The PDK used here is ASAP7 with modified .lib files: the timing, capacitance and power values were changed, while the .lef, .gds and wire RC files are unchanged. All results below are for the modified .lib, and differ from what the original PDK gives.

$ cat src/rtl/sync_pulse_train.sv
// Optical synchronizing pulse train generator: launches on a rising start level,
// emits PULSE_CNT pulses after DELAY_CYC, flags completion and aborts on start falling.
module sync_pulse_train #(
  parameter int unsigned CNT_W     = 32,
  parameter int unsigned DELAY_CYC = 100,
  parameter int unsigned PULSE_W   = 50,
  parameter int unsigned PERIOD    = 1000,
  parameter int unsigned PULSE_CNT = 10
) (
  input  logic        pg_clk,
  input  logic        pg_rst,
  input  logic        pg_start,
  output logic        pg_o,
  output logic        end_flg,
  output logic        pg_busy,
  output logic        pg_abort,
  output logic [15:0] pg_num
);

  localparam int unsigned NUM_W = 16;

  // Terminal counts: the counter restarts at zero on every state entry.
  localparam logic [CNT_W-1:0] DLY_LAST  = CNT_W'(DELAY_CYC - 1);
  localparam logic [CNT_W-1:0] HIGH_LAST = CNT_W'(PULSE_W - 1);
  localparam logic [CNT_W-1:0] LOW_LAST  = CNT_W'(PERIOD - PULSE_W - 1);
  localparam logic [NUM_W-1:0] NUM_LAST  = NUM_W'(PULSE_CNT - 1);

  localparam longint unsigned CNT_MAX =
    (CNT_W >= 64) ? 64'hFFFF_FFFF_FFFF_FFFF : ((64'd1 << CNT_W) - 64'd1);

  if (CNT_W == 0 || CNT_W > 64 ||
      64'(DELAY_CYC) > CNT_MAX || 64'(PULSE_W) > CNT_MAX || 64'(PERIOD) > CNT_MAX ||
      PULSE_W == 0 || PERIOD <= PULSE_W ||
      PULSE_CNT == 0 || PULSE_CNT > 65535) begin : g_bad_params
    $error("sync_pulse_train: parameter set out of range");
  end

  typedef enum logic [2:0] {
    S_IDLE  = 3'd0,
    S_DELAY = 3'd1,
    S_HIGH  = 3'd2,
    S_LOW   = 3'd3,
    S_DONE  = 3'd4
  } state_t;

  state_t           state;
  logic [CNT_W-1:0] cnt;
  logic             start_q;
  logic             active;

  assign active = (state == S_DELAY) || (state == S_HIGH) || (state == S_LOW);

  always_ff @(posedge pg_clk) begin
    if (pg_rst) begin
      state    <= S_IDLE;
      cnt      <= '0;
      start_q  <= 1'b0;
      pg_o     <= 1'b0;
      end_flg  <= 1'b0;
      pg_busy  <= 1'b0;
      pg_abort <= 1'b0;
      pg_num   <= '0;
    end else begin
      start_q <= pg_start;
      cnt     <= cnt + CNT_W'(1);
      // Start dropping while the train runs wins over any phase transition.
      if (active && !pg_start) begin
        state    <= S_IDLE;
        cnt      <= '0;
        pg_o     <= 1'b0;
        pg_busy  <= 1'b0;
        pg_abort <= 1'b1;
      end else begin
        case (state)
          S_IDLE: begin
            cnt <= '0;
            if (pg_start && !start_q) begin
              pg_num   <= '0;
              pg_abort <= 1'b0;
              pg_busy  <= 1'b1;
              if (DELAY_CYC == 0) begin
                state <= S_HIGH;
                pg_o  <= 1'b1;
              end else begin
                state <= S_DELAY;
              end
            end
          end
          S_DELAY: begin
            if (cnt == DLY_LAST) begin
              state <= S_HIGH;
              cnt   <= '0;
              pg_o  <= 1'b1;
            end
          end
          S_HIGH: begin
            if (cnt == HIGH_LAST) begin
              cnt    <= '0;
              pg_o   <= 1'b0;
              pg_num <= pg_num + NUM_W'(1);
              if (pg_num == NUM_LAST) begin
                state   <= S_DONE;
                pg_busy <= 1'b0;
                end_flg <= 1'b1;
              end else begin
                state <= S_LOW;
              end
            end
          end
          S_LOW: begin
            if (cnt == LOW_LAST) begin
              state <= S_HIGH;
              cnt   <= '0;
              pg_o  <= 1'b1;
            end
          end
          S_DONE: begin
            cnt <= '0;
            if (!pg_start) begin
              state   <= S_IDLE;
              end_flg <= 1'b0;
            end
          end
          default: begin
            state   <= S_IDLE;
            cnt     <= '0;
            pg_o    <= 1'b0;
            pg_busy <= 1'b0;
            end_flg <= 1'b0;
          end
        endcase
      end
    end
  end

endmodule
$ cat config.mk
export PLATFORM = asap7
export DESIGN_NAME = sync_pulse_train
export DESIGN_NICKNAME = d
export VERILOG_FILES = /design/src/rtl/sync_pulse_train.sv
export SDC_FILE = /design/constraint.sdc
export NUM_CORES = 1
export LEC_CHECK = 0
export ABC_CLOCK_PERIOD_IN_PS = 360
export BC_NLDM_LIB_FILES = /design/modified/asap7sc7p5t_AO_RVT_FF_nldm_211120.lib /design/modified/asap7sc7p5t_INVBUF_RVT_FF_nldm_220122.lib /design/modified/asap7sc7p5t_OA_RVT_FF_nldm_211120.lib /design/modified/asap7sc7p5t_SIMPLE_RVT_FF_nldm_211120.lib /design/modified/asap7sc7p5t_SEQ_RVT_FF_nldm_220123.lib
export BUFFER_PORTS_ARGS = -buffer_cell BUFx2_ASAP7_75t_R
export CAP_MARGIN = 20
export CORE_MARGIN = 1.2
export CORE_UTILIZATION = 60
export CORNER = BC
export CTS_BUF_LIST = BUFx16f_ASAP7_75t_R
export DETAILED_ROUTE_END_ITERATION = 12
export PLACE_DENSITY = 0.83
export SLEW_MARGIN = 20
export SYNTH_ARGS = -nofsm -noshare
export SYNTH_HDL_FRONTEND = slang
export SYNTH_SLANG_ARGS = --single-unit
$ cat constraint.sdc
# times in ps, capacitances in fF
create_clock -name pg_clk -period 360 [get_ports pg_clk]
set_clock_uncertainty 10 [all_clocks]
set_input_delay 36 -clock pg_clk [delete_from_list [all_inputs] [get_ports pg_clk]]
set_output_delay 36 -clock pg_clk [all_outputs]
set_load 2 [all_outputs]
$ cat asap7_excerpts/config.mk
# Excerpt of asap7/config.mk
# The design's config.mk overrides what is set with ?=.
export DONT_USE_CELLS          = *x1p*_ASAP7* *xp*_ASAP7*
export DONT_USE_CELLS          += SDF* ICG*
export IO_PLACER_H             ?= M4
export IO_PLACER_V             ?= M5
export PLACE_DENSITY ?= 0.60
export MIN_ROUTING_LAYER       ?= M2
export MIN_CLK_ROUTING_LAYER   ?= M4
export MAX_ROUTING_LAYER       ?= M7
$ cat asap7_excerpts/tech.lef
# Excerpt of asap7/lef/asap7_tech_1x_201209.lef
LAYER M1
  TYPE ROUTING ;
  DIRECTION VERTICAL ;
  PITCH 0.036 ;
  WIDTH 0.018 ;
END M1
LAYER M2
  TYPE ROUTING ;
  DIRECTION HORIZONTAL ;
  WIDTH 0.018 ;
  PITCH 0.045 0.036 ;
END M2
LAYER M3
  TYPE ROUTING ;
  DIRECTION VERTICAL ;
  PITCH 0.036 ;
  WIDTH 0.018 ;
END M3
LAYER M4
  TYPE ROUTING ;
  DIRECTION HORIZONTAL ;
  PITCH 0.048 ;
  WIDTH 0.024 ;
END M4
LAYER M5
  TYPE ROUTING ;
  DIRECTION VERTICAL ;
  PITCH 0.048 ;
  WIDTH 0.024 ;
END M5
LAYER M6
  TYPE ROUTING ;
  DIRECTION HORIZONTAL ;
  PITCH 0.064 ;
  WIDTH 0.032 ;
END M6
LAYER M7
  TYPE ROUTING ;
  DIRECTION VERTICAL ;
  PITCH 0.064 ;
  WIDTH 0.032 ;
  TYPE ROUTING ;
  DIRECTION VERTICAL ;
END M7
# Excerpt of asap7/lef/asap7sc7p5t_28_R_1x_220121a.lef
SITE asap7sc7p5t
  CLASS CORE ;
  SIZE 0.054 BY 0.270 ;
END asap7sc7p5t
$ cat asap7_excerpts/setRC.tcl
# Excerpt of asap7/setRC.tcl
# kohm/um and fF/um, for estimates until the routed wires are extracted.
set_layer_rc -layer M2 -resistance 4.62311E-02 -capacitance 1.84542E-01
set_layer_rc -layer M3 -resistance 3.63251E-02 -capacitance 1.53955E-01
set_layer_rc -layer M4 -resistance 2.03083E-02 -capacitance 1.89434E-01
set_layer_rc -layer M5 -resistance 1.93005E-02 -capacitance 1.71593E-01
set_layer_rc -layer M6 -resistance 1.18619E-02 -capacitance 1.76146E-01
set_layer_rc -layer M7 -resistance 1.25311E-02 -capacitance 1.47030E-01
set_wire_rc -signal -resistance 3.23151E-02 -capacitance 1.73323E-01
set_wire_rc -clock -resistance 5.13971E-02 -capacitance 1.44549E-01
$ cat asap7_excerpts/modified/cells.lib
/* Modified .lib (not the original ASAP7 values) */
/* An excerpt, not the whole library; the values are the modified ones that the flow read. Cells:
   for some kinds of gate, the type with the most total area after synthesis of the first run. Some
   cells of the worst setup path after layout of the first run are included. Delay tables are given
   for some arcs of that path, cut to the rows and columns near its slews and loads. Further tables
   are examples, with their first few index points only. All files have the units and conditions of
   the first. Everything else is left out. */
/* /design/modified/asap7sc7p5t_AO_RVT_FF_nldm_211120.lib (modified) */
library (asap7sc7p5t_AO_RVT_FF_nldm_211120) {
  delay_model : table_lookup;
  capacitive_load_unit (1,ff);
  leakage_power_unit : "1pW";
  time_unit : "1ps";
  voltage_unit : "1V";
  input_threshold_pct_fall : 50;
  input_threshold_pct_rise : 50;
  nom_voltage : 0.77;
  output_threshold_pct_fall : 50;
  output_threshold_pct_rise : 50;
  slew_lower_threshold_pct_fall : 10;
  slew_lower_threshold_pct_rise : 10;
  slew_upper_threshold_pct_fall : 90;
  slew_upper_threshold_pct_rise : 90;
  lu_table_template (delay_template_7x7_x1) {
    variable_1 : input_net_transition;
    variable_2 : total_output_net_capacitance;
  }
  cell (AO21x1_ASAP7_75t_R) {
    area : 0.08748;
    leakage_power () {
      value : 60.6912;
    }
    pin (Y) {
      direction : output;
      function : "(A1 * A2) + (B)";
      max_capacitance : 46.08;
      timing () {
        related_pin : "A1";
        timing_sense : positive_unate;
        timing_type : combinational;
        cell_rise (delay_template_7x7_x1) {
          index_1 ("5, 10");
          index_2 ("0.72, 1.44");
          values ( \
            "11.9363, 14.1383", \
            "12.7862, 14.9918" \
          );
        }
      }
    }
    pin (A1) {
      direction : input;
      capacitance : 0.651008;
    }
    pin (A2) {
      direction : input;
      capacitance : 0.665882;
    }
    pin (B) {
      direction : input;
      capacitance : 0.666186;
    }
  }
}
/* /design/modified/asap7sc7p5t_INVBUF_RVT_FF_nldm_220122.lib (modified) */
library (asap7sc7p5t_INVBUF_RVT_FF_nldm_211120) {
  lu_table_template (delay_template_7x7_x1) {
    variable_1 : input_net_transition;
    variable_2 : total_output_net_capacitance;
  }
  cell (BUFx2_ASAP7_75t_R) {
    area : 0.0729;
    leakage_power () {
      value : 89.588;
    }
    pin (Y) {
      direction : output;
      function : "A";
      max_capacitance : 92.16;
      timing () {
        related_pin : "A";
        timing_sense : positive_unate;
        timing_type : combinational;
        cell_rise (delay_template_7x7_x1) {
          index_1 ("5, 10");
          index_2 ("1.44, 2.88, 5.76");
          values ( \
            "11.4214, 13.4798, 17.1297", \
            "12.7938, 14.8469, 18.4991" \
          );
        }
      }
    }
    pin (A) {
      direction : input;
      capacitance : 0.83094;
    }
  }
  cell (INVx1_ASAP7_75t_R) {
    area : 0.04374;
    leakage_power () {
      value : 29.6807;
    }
    pin (Y) {
      direction : output;
      function : "!A";
      max_capacitance : 46.08;
      timing () {
        related_pin : "A";
        timing_sense : negative_unate;
        timing_type : combinational;
        cell_rise (delay_template_7x7_x1) {
          index_1 ("5, 10");
          index_2 ("0.72, 1.44");
          values ( \
            "3.75808, 5.18704", \
            "4.82754, 6.40386" \
          );
        }
      }
    }
    pin (A) {
      direction : input;
      capacitance : 0.909342;
    }
  }
}
/* /design/modified/asap7sc7p5t_OA_RVT_FF_nldm_211120.lib (modified) */
library (asap7sc7p5t_OA_RVT_FF_nldm_211120) {
  lu_table_template (delay_template_7x7_x1) {
    variable_1 : input_net_transition;
    variable_2 : total_output_net_capacitance;
  }
  cell (OAI21x1_ASAP7_75t_R) {
    area : 0.11664;
    leakage_power () {
      value : 108.974;
    }
    pin (Y) {
      direction : output;
      function : "(!A1 * !A2) + (!B)";
      max_capacitance : 46.08;
      timing () {
        related_pin : "A1";
        timing_sense : negative_unate;
        timing_type : combinational;
        cell_rise (delay_template_7x7_x1) {
          index_1 ("5, 10, 20");
          index_2 ("0.72, 1.44");
          values ( \
            "5.64183, 7.05963", \
            "6.75584, 8.1514", \
            "8.61501, 10.3411" \
          );
        }
      }
    }
    pin (A1) {
      direction : input;
      capacitance : 1.47466;
    }
    pin (A2) {
      direction : input;
      capacitance : 1.28391;
    }
    pin (B) {
      direction : input;
      capacitance : 1.64088;
    }
  }
}
/* /design/modified/asap7sc7p5t_SIMPLE_RVT_FF_nldm_211120.lib (modified) */
library (asap7sc7p5t_SIMPLE_RVT_FF_nldm_250407) {
  lu_table_template (delay_template_7x7) {
    variable_1 : input_net_transition;
    variable_2 : total_output_net_capacitance;
  }
  power_lut_template (power_template_7x7) {
    variable_1 : input_transition_time;
    variable_2 : total_output_net_capacitance;
  }
  cell (AND2x4_ASAP7_75t_R) {
    area : 0.1458;
    pin (Y) {
      direction : output;
      function : "(A * B)";
      max_capacitance : 184.32;
      timing () {
        related_pin : "B";
        timing_sense : positive_unate;
        timing_type : combinational;
        cell_rise (delay_template_7x7) {
          index_1 ("5, 10, 20");
          index_2 ("2.88, 5.76, 11.52");
          values ( \
            "11.0989, 13.0707, 16.4801", \
            "12.25, 14.2187, 17.6281", \
            "14.2868, 16.2671, 19.6753" \
          );
        }
      }
    }
    pin (A) {
      direction : input;
      capacitance : 1.54576;
    }
    pin (B) {
      direction : input;
      capacitance : 1.4896;
    }
  }
  cell (AND3x1_ASAP7_75t_R) {
    area : 0.08748;
    cell_leakage_power : 61.903;
    leakage_power () {
      value : 61.903;
    }
    pin (Y) {
      direction : output;
      function : "(A * B * C)";
      max_capacitance : 46.08;
      internal_power () {
        related_pin : "C";
        rise_power (power_template_7x7) {
          index_1 ("5, 10, 20");
          index_2 ("0.72, 1.44, 2.88");
          values ( \
            "0.365746, 0.375679, 0.387664", \
            "0.354961, 0.364787, 0.37681", \
            "0.344955, 0.351383, 0.362093" \
          );
        }
      }
    }
    pin (A) {
      direction : input;
      capacitance : 0.895051;
    }
    pin (B) {
      direction : input;
      capacitance : 0.839052;
    }
    pin (C) {
      direction : input;
      capacitance : 0.884221;
    }
  }
  cell (NAND2x1_ASAP7_75t_R) {
    area : 0.08748;
    cell_leakage_power : 84.7064;
    leakage_power () {
      value : 84.7064;
    }
    pin (Y) {
      direction : output;
      function : "(!A) + (!B)";
      max_capacitance : 46.08;
      timing () {
        related_pin : "A";
        timing_sense : negative_unate;
        timing_type : combinational;
        cell_rise (delay_template_7x7) {
          index_1 ("5, 10, 20");
          index_2 ("0.72, 1.44");
          values ( \
            "5.50601, 6.92761", \
            "6.66973, 8.09982", \
            "8.72895, 10.4305" \
          );
        }
      }
      internal_power () {
        related_pin : "B";
        rise_power (power_template_7x7) {
          index_1 ("5, 10");
          index_2 ("0.72, 1.44, 2.88");
          values ( \
            "0.352229, 0.3851, 0.415177", \
            "0.321254, 0.349773, 0.382945" \
          );
        }
      }
    }
    pin (A) {
      direction : input;
      capacitance : 1.18688;
    }
    pin (B) {
      direction : input;
      capacitance : 1.1886;
    }
  }
  cell (NOR2x1_ASAP7_75t_R) {
    area : 0.08748;
    cell_leakage_power : 35.7809;
    leakage_power () {
      value : 35.7809;
    }
    pin (Y) {
      direction : output;
      function : "(!A * !B)";
      max_capacitance : 46.08;
      timing () {
        related_pin : "A";
        timing_sense : negative_unate;
        timing_type : combinational;
        cell_rise (delay_template_7x7) {
          index_1 ("5, 10");
          index_2 ("0.72, 1.44, 2.88");
          values ( \
            "4.66781, 5.96741, 8.50925", \
            "5.50625, 6.84733, 9.40188" \
          );
        }
      }
    }
    pin (A) {
      direction : input;
      capacitance : 1.04586;
    }
    pin (B) {
      direction : input;
      capacitance : 1.06002;
    }
  }
  cell (OR3x1_ASAP7_75t_R) {
    area : 0.08748;
    cell_leakage_power : 81.5435;
    leakage_power () {
      value : 81.5435;
    }
    pin (Y) {
      direction : output;
      function : "(A) + (B) + (C)";
      max_capacitance : 46.08;
    }
    pin (A) {
      direction : input;
      capacitance : 0.869414;
    }
    pin (B) {
      direction : input;
      capacitance : 0.815539;
    }
    pin (C) {
      direction : input;
      capacitance : 0.859536;
    }
  }
  cell (OR4x1_ASAP7_75t_R) {
    area : 0.10206;
    pin (Y) {
      direction : output;
      function : "(A) + (B) + (C) + (D)";
      max_capacitance : 46.08;
      timing () {
        related_pin : "C";
        timing_sense : positive_unate;
        timing_type : combinational;
        cell_fall (delay_template_7x7) {
          index_1 ("20, 40");
          index_2 ("0.72, 1.44, 2.88");
          values ( \
            "29.6084, 32.6745, 37.7142", \
            "32.7919, 35.9738, 41.0767" \
          );
        }
      }
    }
    pin (A) {
      direction : input;
      capacitance : 0.873717;
    }
    pin (B) {
      direction : input;
      capacitance : 0.816148;
    }
    pin (C) {
      direction : input;
      capacitance : 0.814404;
    }
    pin (D) {
      direction : input;
      capacitance : 0.838489;
    }
  }
  cell (OR4x2_ASAP7_75t_R) {
    area : 0.11664;
    pin (Y) {
      direction : output;
      function : "(A) + (B) + (C) + (D)";
      max_capacitance : 92.16;
      timing () {
        related_pin : "C";
        timing_sense : positive_unate;
        timing_type : combinational;
        cell_fall (delay_template_7x7) {
          index_1 ("20, 40, 80");
          index_2 ("5.76, 11.52");
          values ( \
            "45.2521, 54.4465", \
            "48.8817, 58.0726", \
            "54.9197, 64.3094" \
          );
        }
      }
    }
    pin (A) {
      direction : input;
      capacitance : 0.873747;
    }
    pin (B) {
      direction : input;
      capacitance : 0.81658;
    }
    pin (C) {
      direction : input;
      capacitance : 0.813538;
    }
    pin (D) {
      direction : input;
      capacitance : 0.837521;
    }
  }
  cell (XOR2x2_ASAP7_75t_R) {
    area : 0.16038;
    cell_leakage_power : 100.941;
    leakage_power () {
      value : 100.941;
    }
    pin (Y) {
      direction : output;
      function : "(A * !B) + (!A * B)";
      max_capacitance : 92.16;
      timing () {
        related_pin : "B";
        timing_sense : non_unate;
        timing_type : combinational;
        cell_rise (delay_template_7x7) {
          index_1 ("20, 40");
          index_2 ("1.44, 2.88");
          values ( \
            "24.383, 26.6391", \
            "28.1917, 30.4378" \
          );
        }
      }
    }
    pin (A) {
      direction : input;
      capacitance : 1.23482;
    }
    pin (B) {
      direction : input;
      capacitance : 1.34136;
    }
  }
}
/* /design/modified/asap7sc7p5t_SEQ_RVT_FF_nldm_220123.lib (modified) */
library (asap7sc7p5t_SEQ_RVT_FF_nldm_220123) {
  lu_table_template (delay_template_7x7) {
    variable_1 : input_net_transition;
    variable_2 : total_output_net_capacitance;
  }
  power_lut_template (passive_power_template_7x1) {
    variable_1 : input_transition_time;
  }
  cell (DFFHQNx1_ASAP7_75t_R) {
    area : 0.2916;
    leakage_power () {
      value : 84.3909;
    }
    pin (QN) {
      direction : output;
      function : "IQN";
      max_capacitance : 46.08;
      timing () {
        related_pin : "CLK";
        timing_sense : non_unate;
        timing_type : rising_edge;
        cell_fall (delay_template_7x7) {
          index_1 ("5, 10, 20");
          index_2 ("5.76, 11.52");
          values ( \
            "38.3234, 49.5544", \
            "39.485, 50.7048", \
            "41.5468, 52.7896" \
          );
        }
      }
    }
    pin (CLK) {
      direction : input;
      capacitance : 0.600311;
      internal_power () {
        when : "(!D * !QN)";
        fall_power (passive_power_template_7x1) {
          index_1 ("5, 10, 20");
          values ( \
            "0.854027, 0.847134, 0.840998" \
          );
        }
      }
    }
    pin (D) {
      direction : input;
      capacitance : 0.714552;
    }
    ff (IQN,IQNN) {
      clocked_on : "CLK";
      next_state : "!D";
    }
  }
}
# results with the modified .lib
# Use of the excerpt's cells after synthesis of the first run

Instances and area:

| cell type                     | count | area of all instances (sq um) |
|---|---|---|
| DFFHQNx1                      | 56    | 16.330 |
| AND3x1                        | 33    | 2.887 |
| NAND2x1                       | 29    | 2.537 |
| OR3x1                         | 23    | 2.012 |
| AO21x1                        | 22    | 1.925 |
| OAI21x1                       | 16    | 1.866 |
| XOR2x2                        | 8     | 1.283 |
| INVx1                         | 29    | 1.268 |
| NOR2x1                        | 9     | 0.787 |
| OR4x1                         | 6     | 0.612 |
| BUFx2                         | 7     | 0.510 |
| OR4x2                         | 4     | 0.467 |
| AND2x4                        | 1     | 0.146 |
| types not in the excerpt (18) | 98    | 10.673 |
| total                         | 341   | 43.303 |

# Cell delays on the worst setup path of the routed design of the first run

Extracted parasitics: loads include the wires, and delays are computed at the effective capacitance, not at the whole load.

Path kind: register to register
Clock arrival at the launching flip-flop: 31.0 ps

Arcs:

| cell type | pins      | edges        | wire delay to the input (ps) | input transition (ps) | fanout | load capacitance (fF) | cell delay (ps) | arrival at the output (ps) |
|---|---|---|---|---|---|---|---|---|
| DFFHQNx1  | CLK to QN | rise to fall | 0.0                          | 10.6                  | 7      | 7.48                  | 42.8            | 73.7 |
| OR5x2     | A to Y    | fall to fall | 0.4                          | 36.6                  | 6      | 5.94                  | 53.0            | 127.1 |
| OR4x2     | C to Y    | fall to fall | 0.3                          | 28.5                  | 7      | 6.74                  | 48.1            | 175.5 |
| OR4x2     | B to Y    | fall to fall | 0.7                          | 28.7                  | 7      | 7.38                  | 48.6            | 224.9 |
| OR4x1     | C to Y    | fall to fall | 0.9                          | 30.8                  | 2      | 2.47                  | 38.0            | 263.7 |
| XOR2x2    | B to Y    | fall to rise | 0.2                          | 20.8                  | 1      | 1.71                  | 24.9            | 288.8 |
| AND2x4    | B to Y    | rise to rise | 0.2                          | 8.5                   | 1      | 0.77                  | 10.5            | 299.5 |

Arrival: 299.5 ps
Required time: 374.8 ps
Path slack: 75.3 ps

# results with the modified .lib
==> impl_summary.txt, run 1 <==
----------------------------------------------------
[Route]
  M3 Wirelength ... 400 um
  Mean routed wirelength per cell ... ~1.8 um
  Routed via count divided by cell count ... 7.22
  # DRC ... 0
  Count of antenna-violating nets left after detailed routing ... 0
  Routed length on M2 ... 298 um
  Number of design-rule violations left by the first detailed-router iteration ... 81
  Wirelength, routed ... 755 um
  Top routing layer used ... M5
  Total vias in the final route ... 3060
  Wire length on M4 ... 41 um
  Count of TritonRoute iterations in the first routing pass ... 4

[Worst setup path]
  Type of element capturing the critical path ... flop
  Cell depth of the worst flop-to-flop path ... 6
  Critical R2R Capture ... cnt[31]
  Launching point of the worst reg2reg path ... cnt[0]
  Data arrival time of the critical path ... 300 ps
  Crit start category ... flop
  Largest fanout on the critical path ... 7
  Type of the setup path with the least slack ... flop to flop
  End point of the critical path ... cnt[31]
  Reg-to-reg setup timing slack ... 75 ps
  Beginning of the critical path ... cnt[0]
  WP data required ... 375 ps

[Synthesis]
  Library cell occupying the most area in the post-synthesis netlist ... DFFHQNx1_ASAP7_75t_R
  Distinct cells, synth ... 31
  Mean Syn Cell Area ... 0.127 sq um
  Largest cells by area after synthesis ... DFFHQNx1_ASAP7_75t_R 38%, AND3x1_ASAP7_75t_R 6.7%, NAND2x1_ASAP7_75t_R 5.9%
  Proportion of netlist area held by the largest area contributor ... 37.7%
  Proportion of synthesized chip area in sequential cells ... a little under two fifths
  Post-synth net total ... ~340
  Dominant register cell in the synthesized netlist ... DFFHQNx1_ASAP7_75t_R
  Post-synthesis register bit count ... 56
  Post-synthesis cell count ... around 340
  Async set-or-reset flop fraction in the synthesized netlist ... 0%
  Number of warnings reported in the yosys synthesis log ... 1
  Post-synthesis cell area ... 43.3 sq um

[Layout]
  Leading cell type in the layout, fill and taps excluded ... DFFHQNx1_ASAP7_75t_R
  Fin util ... 70.7%
  Fillcell total ... 346
  Highest-count cells in the layout ignoring fill and taps ... 56 x DFFHQNx1_ASAP7_75t_R, 33 x AND3x1_ASAP7_75t_R, 29 x INVx1_ASAP7_75t_R, 29 x NAND2x1_ASAP7_75t_R, 23 x OR3x1_ASAP7_75t_R
  Layout net count ... about 370
  Post-synthesis to final-layout area growth ... 11.3%
  Share of layout cells above drive strength 1 ... 28.8%
  Diode count ... 0

[Floorplanning]
  Std cell rows ... 30
  Initial cell density of the core ... 63.5%
  Die span in y ... 10.9 um
  Num ports ... 23
  Placeable core area ... 68.2 sq um
  Die boundary width ... 10.9 um
  DIE AREA ... around 120 sq um

[Timing]
  Final critical-path required period ... ~280 ps
  Fin crit share ... 79.1%
  Max-slew headroom at the worst pin ... around 73%
  Setup Total Neg Slack ... 0 ps
  Final Hold Vio Count ... 0
  Highest achievable clock rate ... 3510 MHz
  Final setup viols ... 0
  Final slew viol count ... 0
  Worst-margin pin slew ... 87.6 ps
  RSZ-0062 raised after global routing ... no

[CTS]
  Post-CTS setup-driven buffer insertion count ... 0
  Clock transition at the registers of the reported paths ... 11 ps
  H-tree levels ... 2
  Clock Sinks ... 56
  Total of cells resized after clock tree synthesis ... 0
  CTS root buffer ... BUFx16f_ASAP7_75t_R
  CTS tree ... built
  Worst-Skew Late Latency ... around 33 ps
  CTS buffer count ... 5
  Number of buffers between clock root and the deepest sink ... 2
  Hold-fix buffers at CTS ... 0

[GRT]
  Global-route wire length before repair ... roughly 1300 um
  GR Util All Layers ... between 7 and 8%
  Total gr overflow ... 0
  Number of global-route vias before repair ... 2915
  Pin count of the biggest net entering global routing ... 33

[Placed design]
  Hpwl dp ... 554 um
  Routability cong. ... slightly below 0.6
  Buffers added on ports ... 22

[Flow run]
  Number of max-cap violations ... 0

[Power]
  Pwr per Cell Area ... ~17000 nW/um^2
  Total Power Consumption ... around 0.82 mW
  Standby leakage power ... approximately 28 nW
  Maximum ir drop on the vdd rail ... 5200 uV

[Status]
  Outcome ... finished clean

[Min path]
  Worst min path class ... primary input to flop

----------------------------------------------------
==> cells in the mapped netlist (6+ instances only) <==
cell / count
AND2x2_ASAP7_75t_R: 14
AND3x1_ASAP7_75t_R: 33
AND4x1_ASAP7_75t_R: 13
AO21x1_ASAP7_75t_R: 22
AOI21x1_ASAP7_75t_R: 9
BUFx2_ASAP7_75t_R: 7
DFFHQNx1_ASAP7_75t_R: 56
INVx1_ASAP7_75t_R: 29
NAND2x1_ASAP7_75t_R: 29
NOR2x1_ASAP7_75t_R: 9
OA211x2_ASAP7_75t_R: 12
OA21x2_ASAP7_75t_R: 11
OAI21x1_ASAP7_75t_R: 16
OR2x2_ASAP7_75t_R: 16
OR3x1_ASAP7_75t_R: 23
OR4x1_ASAP7_75t_R: 6
XOR2x2_ASAP7_75t_R: 8
==> metal layers <==
layer	vias to the layer above	GRT usage [%]
M2	1656	17.0
M3	127	17.2
M1	1259	-
M6	0	0
M4	18	1.60
M7	-	0
M5	0	1.82
==> worst min path at each step <==
stage                       start  depth (start not counted)  slack, ps    endpoint
after floorplan           cnt[26]                          2         25     cnt[26]
after global placement    cnt[11]                          2         27     cnt[11]
after detailed placement  cnt[11]                          2         27     cnt[11]
after CTS                  pg_rst                          2         10  pg_num[11]
after global routing       pg_rst                          2         11  pg_num[11]
final                      pg_rst                          2         10  pg_num[11]
==> cells by family (layout without fill, tap and decap cells) <==
kind of cell,count (synthesis),count (layout),synth area share (%)
and+or+nand+nor,167,167,36.6
AOI/OAI and AO/OA,74,74,18.6
DFF,56,56,37.7
buffers and inverters,36,59,4.11
xor gates and xnor gates,8,8,2.96
==> registers in the layout, indices dropped and copies added (netlist names) <==
register and cells:
pg_o 1, start_q 1, pg_busy 1, pg_num 16, end_flg 1, cnt 32
pg_abort 1, state 3
==> power breakdown <==
group | total, mW | internal (mW) | switching [mW]
combinational | 0.186 | 0.0799 | 0.106
clock | 0.325 | 0.213 | 0.111
sequential | 0.311 | 0.296 | 0.0145
total | 0.821 | 0.590 | 0.231
==> final cells by class <==
| cell class | count | area (sq um) | area share [%] |
|---|---|---|---|
| clock buffer | 6 | 1.92 | 3.99 |
| inverter | 29 | 1.27 | 2.63 |
| sequential | 56 | 16.3 | 33.9 |
| clock inverter | 2 | 0.146 | 0.302 |
| multi-input combinational | 249 | 25.2 | 52.3 |
| tap | 60 | 1.75 | 3.63 |
| timing repair buffer | 22 | 1.60 | 3.33 |
==> critical path, stage by stage (launching register included) <==
cell and delay, ps:
DFFHQNx1_ASAP7_75t_R 43, OR5x2_ASAP7_75t_R 53, OR4x2_ASAP7_75t_R 48, OR4x2_ASAP7_75t_R 49
OR4x1_ASAP7_75t_R 38, XOR2x2_ASAP7_75t_R 25, AND2x4_ASAP7_75t_R 10
==> stage by stage <==
step	area, sq um	hold slack [ps]	std cells	setup slack (ps)
floorplan	43.3	25.3	341	84.0
global placement	46.1	26.9	416	76.4
detailed placement	46.1	27.3	416	73.8
CTS	48.2	9.63	424	76.5
global route	48.2	10.7	424	71.2
finish	48.2	9.65	424	75.3
(Power assumes the default switching activity.)
==> run 2, diff against run 1 <==
ABC_CLOCK_PERIOD_IN_PS = 280   (was 360)
clock period = 280 ps   (was 360 ps; I/O delays follow)
# results with the modified .lib
==> run 2 against run 1 <==
Effect of this change:
- sequential share of layout area shrank 0.66 points
- non-clock buffer count grew 11
- combinational power grew 32%
- wire length grew 0.26%
- critical path depth is the same
- fmax grew 9.1%
- clock power grew 29%
- final area grew 2.0%
- final cell count grew 2.6%
- core utilization grew 1.4 points
- worst hold slack lost 8.0 ps
- largest cell class unchanged
- largest power group unchanged
==> impl_summary.txt, run 2 (same netlist as run 1, synthesis figures left out) <==
----------------------------------------------------
[Layout]
  Regs by FF count ... cnt: 32 flops, pg_num: 16 flops, state: 3 flops
  Fillcell total ... between 300 and 400
  Diode count ... 0
  Post-synthesis to final-layout area growth ... 13.6%
  Register bank with the most flops ... cnt
  Highest-count cells in the layout ignoring fill and taps ... 56 x DFFHQNx1_ASAP7_75t_R, 33 x AND3x1_ASAP7_75t_R, 29 x INVx1_ASAP7_75t_R, 29 x NAND2x1_ASAP7_75t_R, 23 x OR3x1_ASAP7_75t_R
  Final standard cell count with taps included and fillers excluded ... 435
  Flip-flop count of the largest register after layout ... 32
  Leading cell type in the layout, fill and taps excluded ... DFFHQNx1_ASAP7_75t_R
  Share of layout cells above drive strength 1 ... 30.9%
  Layout net count ... 377

[Power]
  Standby leakage power ... a little under 30 nW
  Pwr per Cell Area ... about 22000 nW/um^2
  Total Power Consumption ... 1.06 mW
  Maximum ir drop on the vdd rail ... 8780 uV

[Worst setup path]
  Cell depth of the worst flop-to-flop path ... 6
  Critical R2R Capture ... cnt[31]
  WP data required ... 298 ps
  Reg-to-reg setup timing slack ... 19 ps
  End point of the critical path ... cnt[31]
  Type of element capturing the critical path ... flop
  Largest fanout on the critical path ... 7
  Data arrival time of the critical path ... 279 ps
  Beginning of the critical path ... cnt[4]
  Type of the setup path with the least slack ... flop to flop
  Launching point of the worst reg2reg path ... cnt[4]
  Crit start category ... flop

[CTS]
  H-tree levels ... 2
  Clock transition at the registers of the reported paths ... 14 ps
  CTS root buffer ... BUFx16f_ASAP7_75t_R
  CTS buffer count ... 5
  Post-CTS setup-driven buffer insertion count ... 0
  Total of cells resized after clock tree synthesis ... 0
  Hold-fix buffers at CTS ... 0
  Worst-Skew Late Latency ... ~34 ps
  Clock Sinks ... 56
  Number of buffers between clock root and the deepest sink ... 2
  CTS tree ... built

[Route]
  Mean routed wirelength per cell ... 1.74 um
  Count of antenna-violating nets left after detailed routing ... 0
  Wirelength, routed ... 757 um
  Total vias in the final route ... 3193
  Number of design-rule violations left by the first detailed-router iteration ... between 70 and 80
  Wire length on M4 ... approximately 41 um
  # DRC ... 0
  Top routing layer used ... M5
  M3 Wirelength ... 398 um
  Routed length on M2 ... between 300 and 400 um
  Routed via count divided by cell count ... 7.34
  Count of TritonRoute iterations in the first routing pass ... 3

[Placed design]
  Cells after DPL ... 427
  Hpwl dp ... 562 um
  Worst-case setup slack after placement ... 16.4 ps
  Buffers added on ports ... 22
  Routability cong. ... ~0.6

[Timing]
  Worst-margin pin slew ... 101 ps
  Max-slew headroom at the worst pin ... 68.5%
  Fin crit share ... between 90 and 100%
  RSZ-0062 raised after global routing ... no
  Final Hold Vio Count ... 0
  Final worst slack ... 19.0 ps
  Hold slack ... 1.65 ps
  Highest achievable clock rate ... 3830 MHz
  Final slew viol count ... 0
  Final setup viols ... 0
  Final critical-path required period ... 261 ps
  Setup Total Neg Slack ... 0 ps

[GRT]
  GR Util All Layers ... 7.77%
  Pin count of the biggest net entering global routing ... 33
  Total gr overflow ... 0
  Global-route wire length before repair ... 1270 um
  Number of global-route vias before repair ... around 2.9k

[Floorplanning]
  DIE AREA ... 119 sq um
  Placeable core area ... 68.2 sq um
  Initial cell density of the core ... 63.5%
  Std cell rows ... 30
  Die span in y ... around 11 um
  Die boundary width ... 10.9 um
  Num ports ... 23

[Status]
  Outcome ... finished clean

[Min path]
  Hold Crit Depth ... 2
  Worst min path class ... primary input to flop

[Flow run]
  Number of max-cap violations ... 0

----------------------------------------------------
==> run 2: worst min-delay path by stage <==
| stage | to | from |
|---|---|---|
| after global routing | pg_num[11] | pg_rst |
| after detailed placement | cnt[24] | cnt[24] |
| final | pg_num[11] | pg_rst |
| after CTS | pg_num[11] | pg_rst |
| after global placement | cnt[26] | cnt[26] |
| after floorplan | start_q | pg_start |
==> run 2: critical path: stages (launching register included) <==
cell and delay [ps]:
DFFHQNx1_ASAP7_75t_R 30, OR5x2_ASAP7_75t_R 45, OR4x2_ASAP7_75t_R 46, OR4x2_ASAP7_75t_R 49, OR4x1_ASAP7_75t_R 38, XOR2x2_ASAP7_75t_R 25
AND2x4_ASAP7_75t_R 11
==> run 2: cell type report <==
type	count	area, sq um	share of cell area, %
Multi-Input combinational cell	249	25.2	51.2
Tap cell	60	1.75	3.56
Inverter	29	1.27	2.58
Timing Repair Buffer	33	2.57	5.22
Sequential cell	56	16.3	33.2
Clock inverter	2	0.146	0.296
Clock buffer	6	1.92	3.91
==> run 2: power by group <==
part / internal (mW) / leakage [nW] / switching (mW)
sequential: 0.380 / 5.17 / 0.0177
combinational: 0.108 / 22.6 / 0.138
clock: 0.274 / 2.10 / 0.144
total: 0.762 / 29.8 / 0.300
==> run 2: per-stage QoR <==
| stage | util, % | area (sq um) |
|---|---|---|
| finish | 72.1 | 49.2 |
| global route | 72.1 | 49.2 |
| CTS | 72.1 | 49.2 |
| detailed placement | 69.0 | 47.1 |
| global placement | 69.0 | 47.1 |
| floorplan | - | 43.3 |
==> run 2: routing by layer <==
layer	vias to the layer above	GRT usage (%)
M4	15	1.66
M7	-	0
M5	0	1.62
M1	1281	-
M6	0	0
M3	137	16.9
M2	1760	17.0
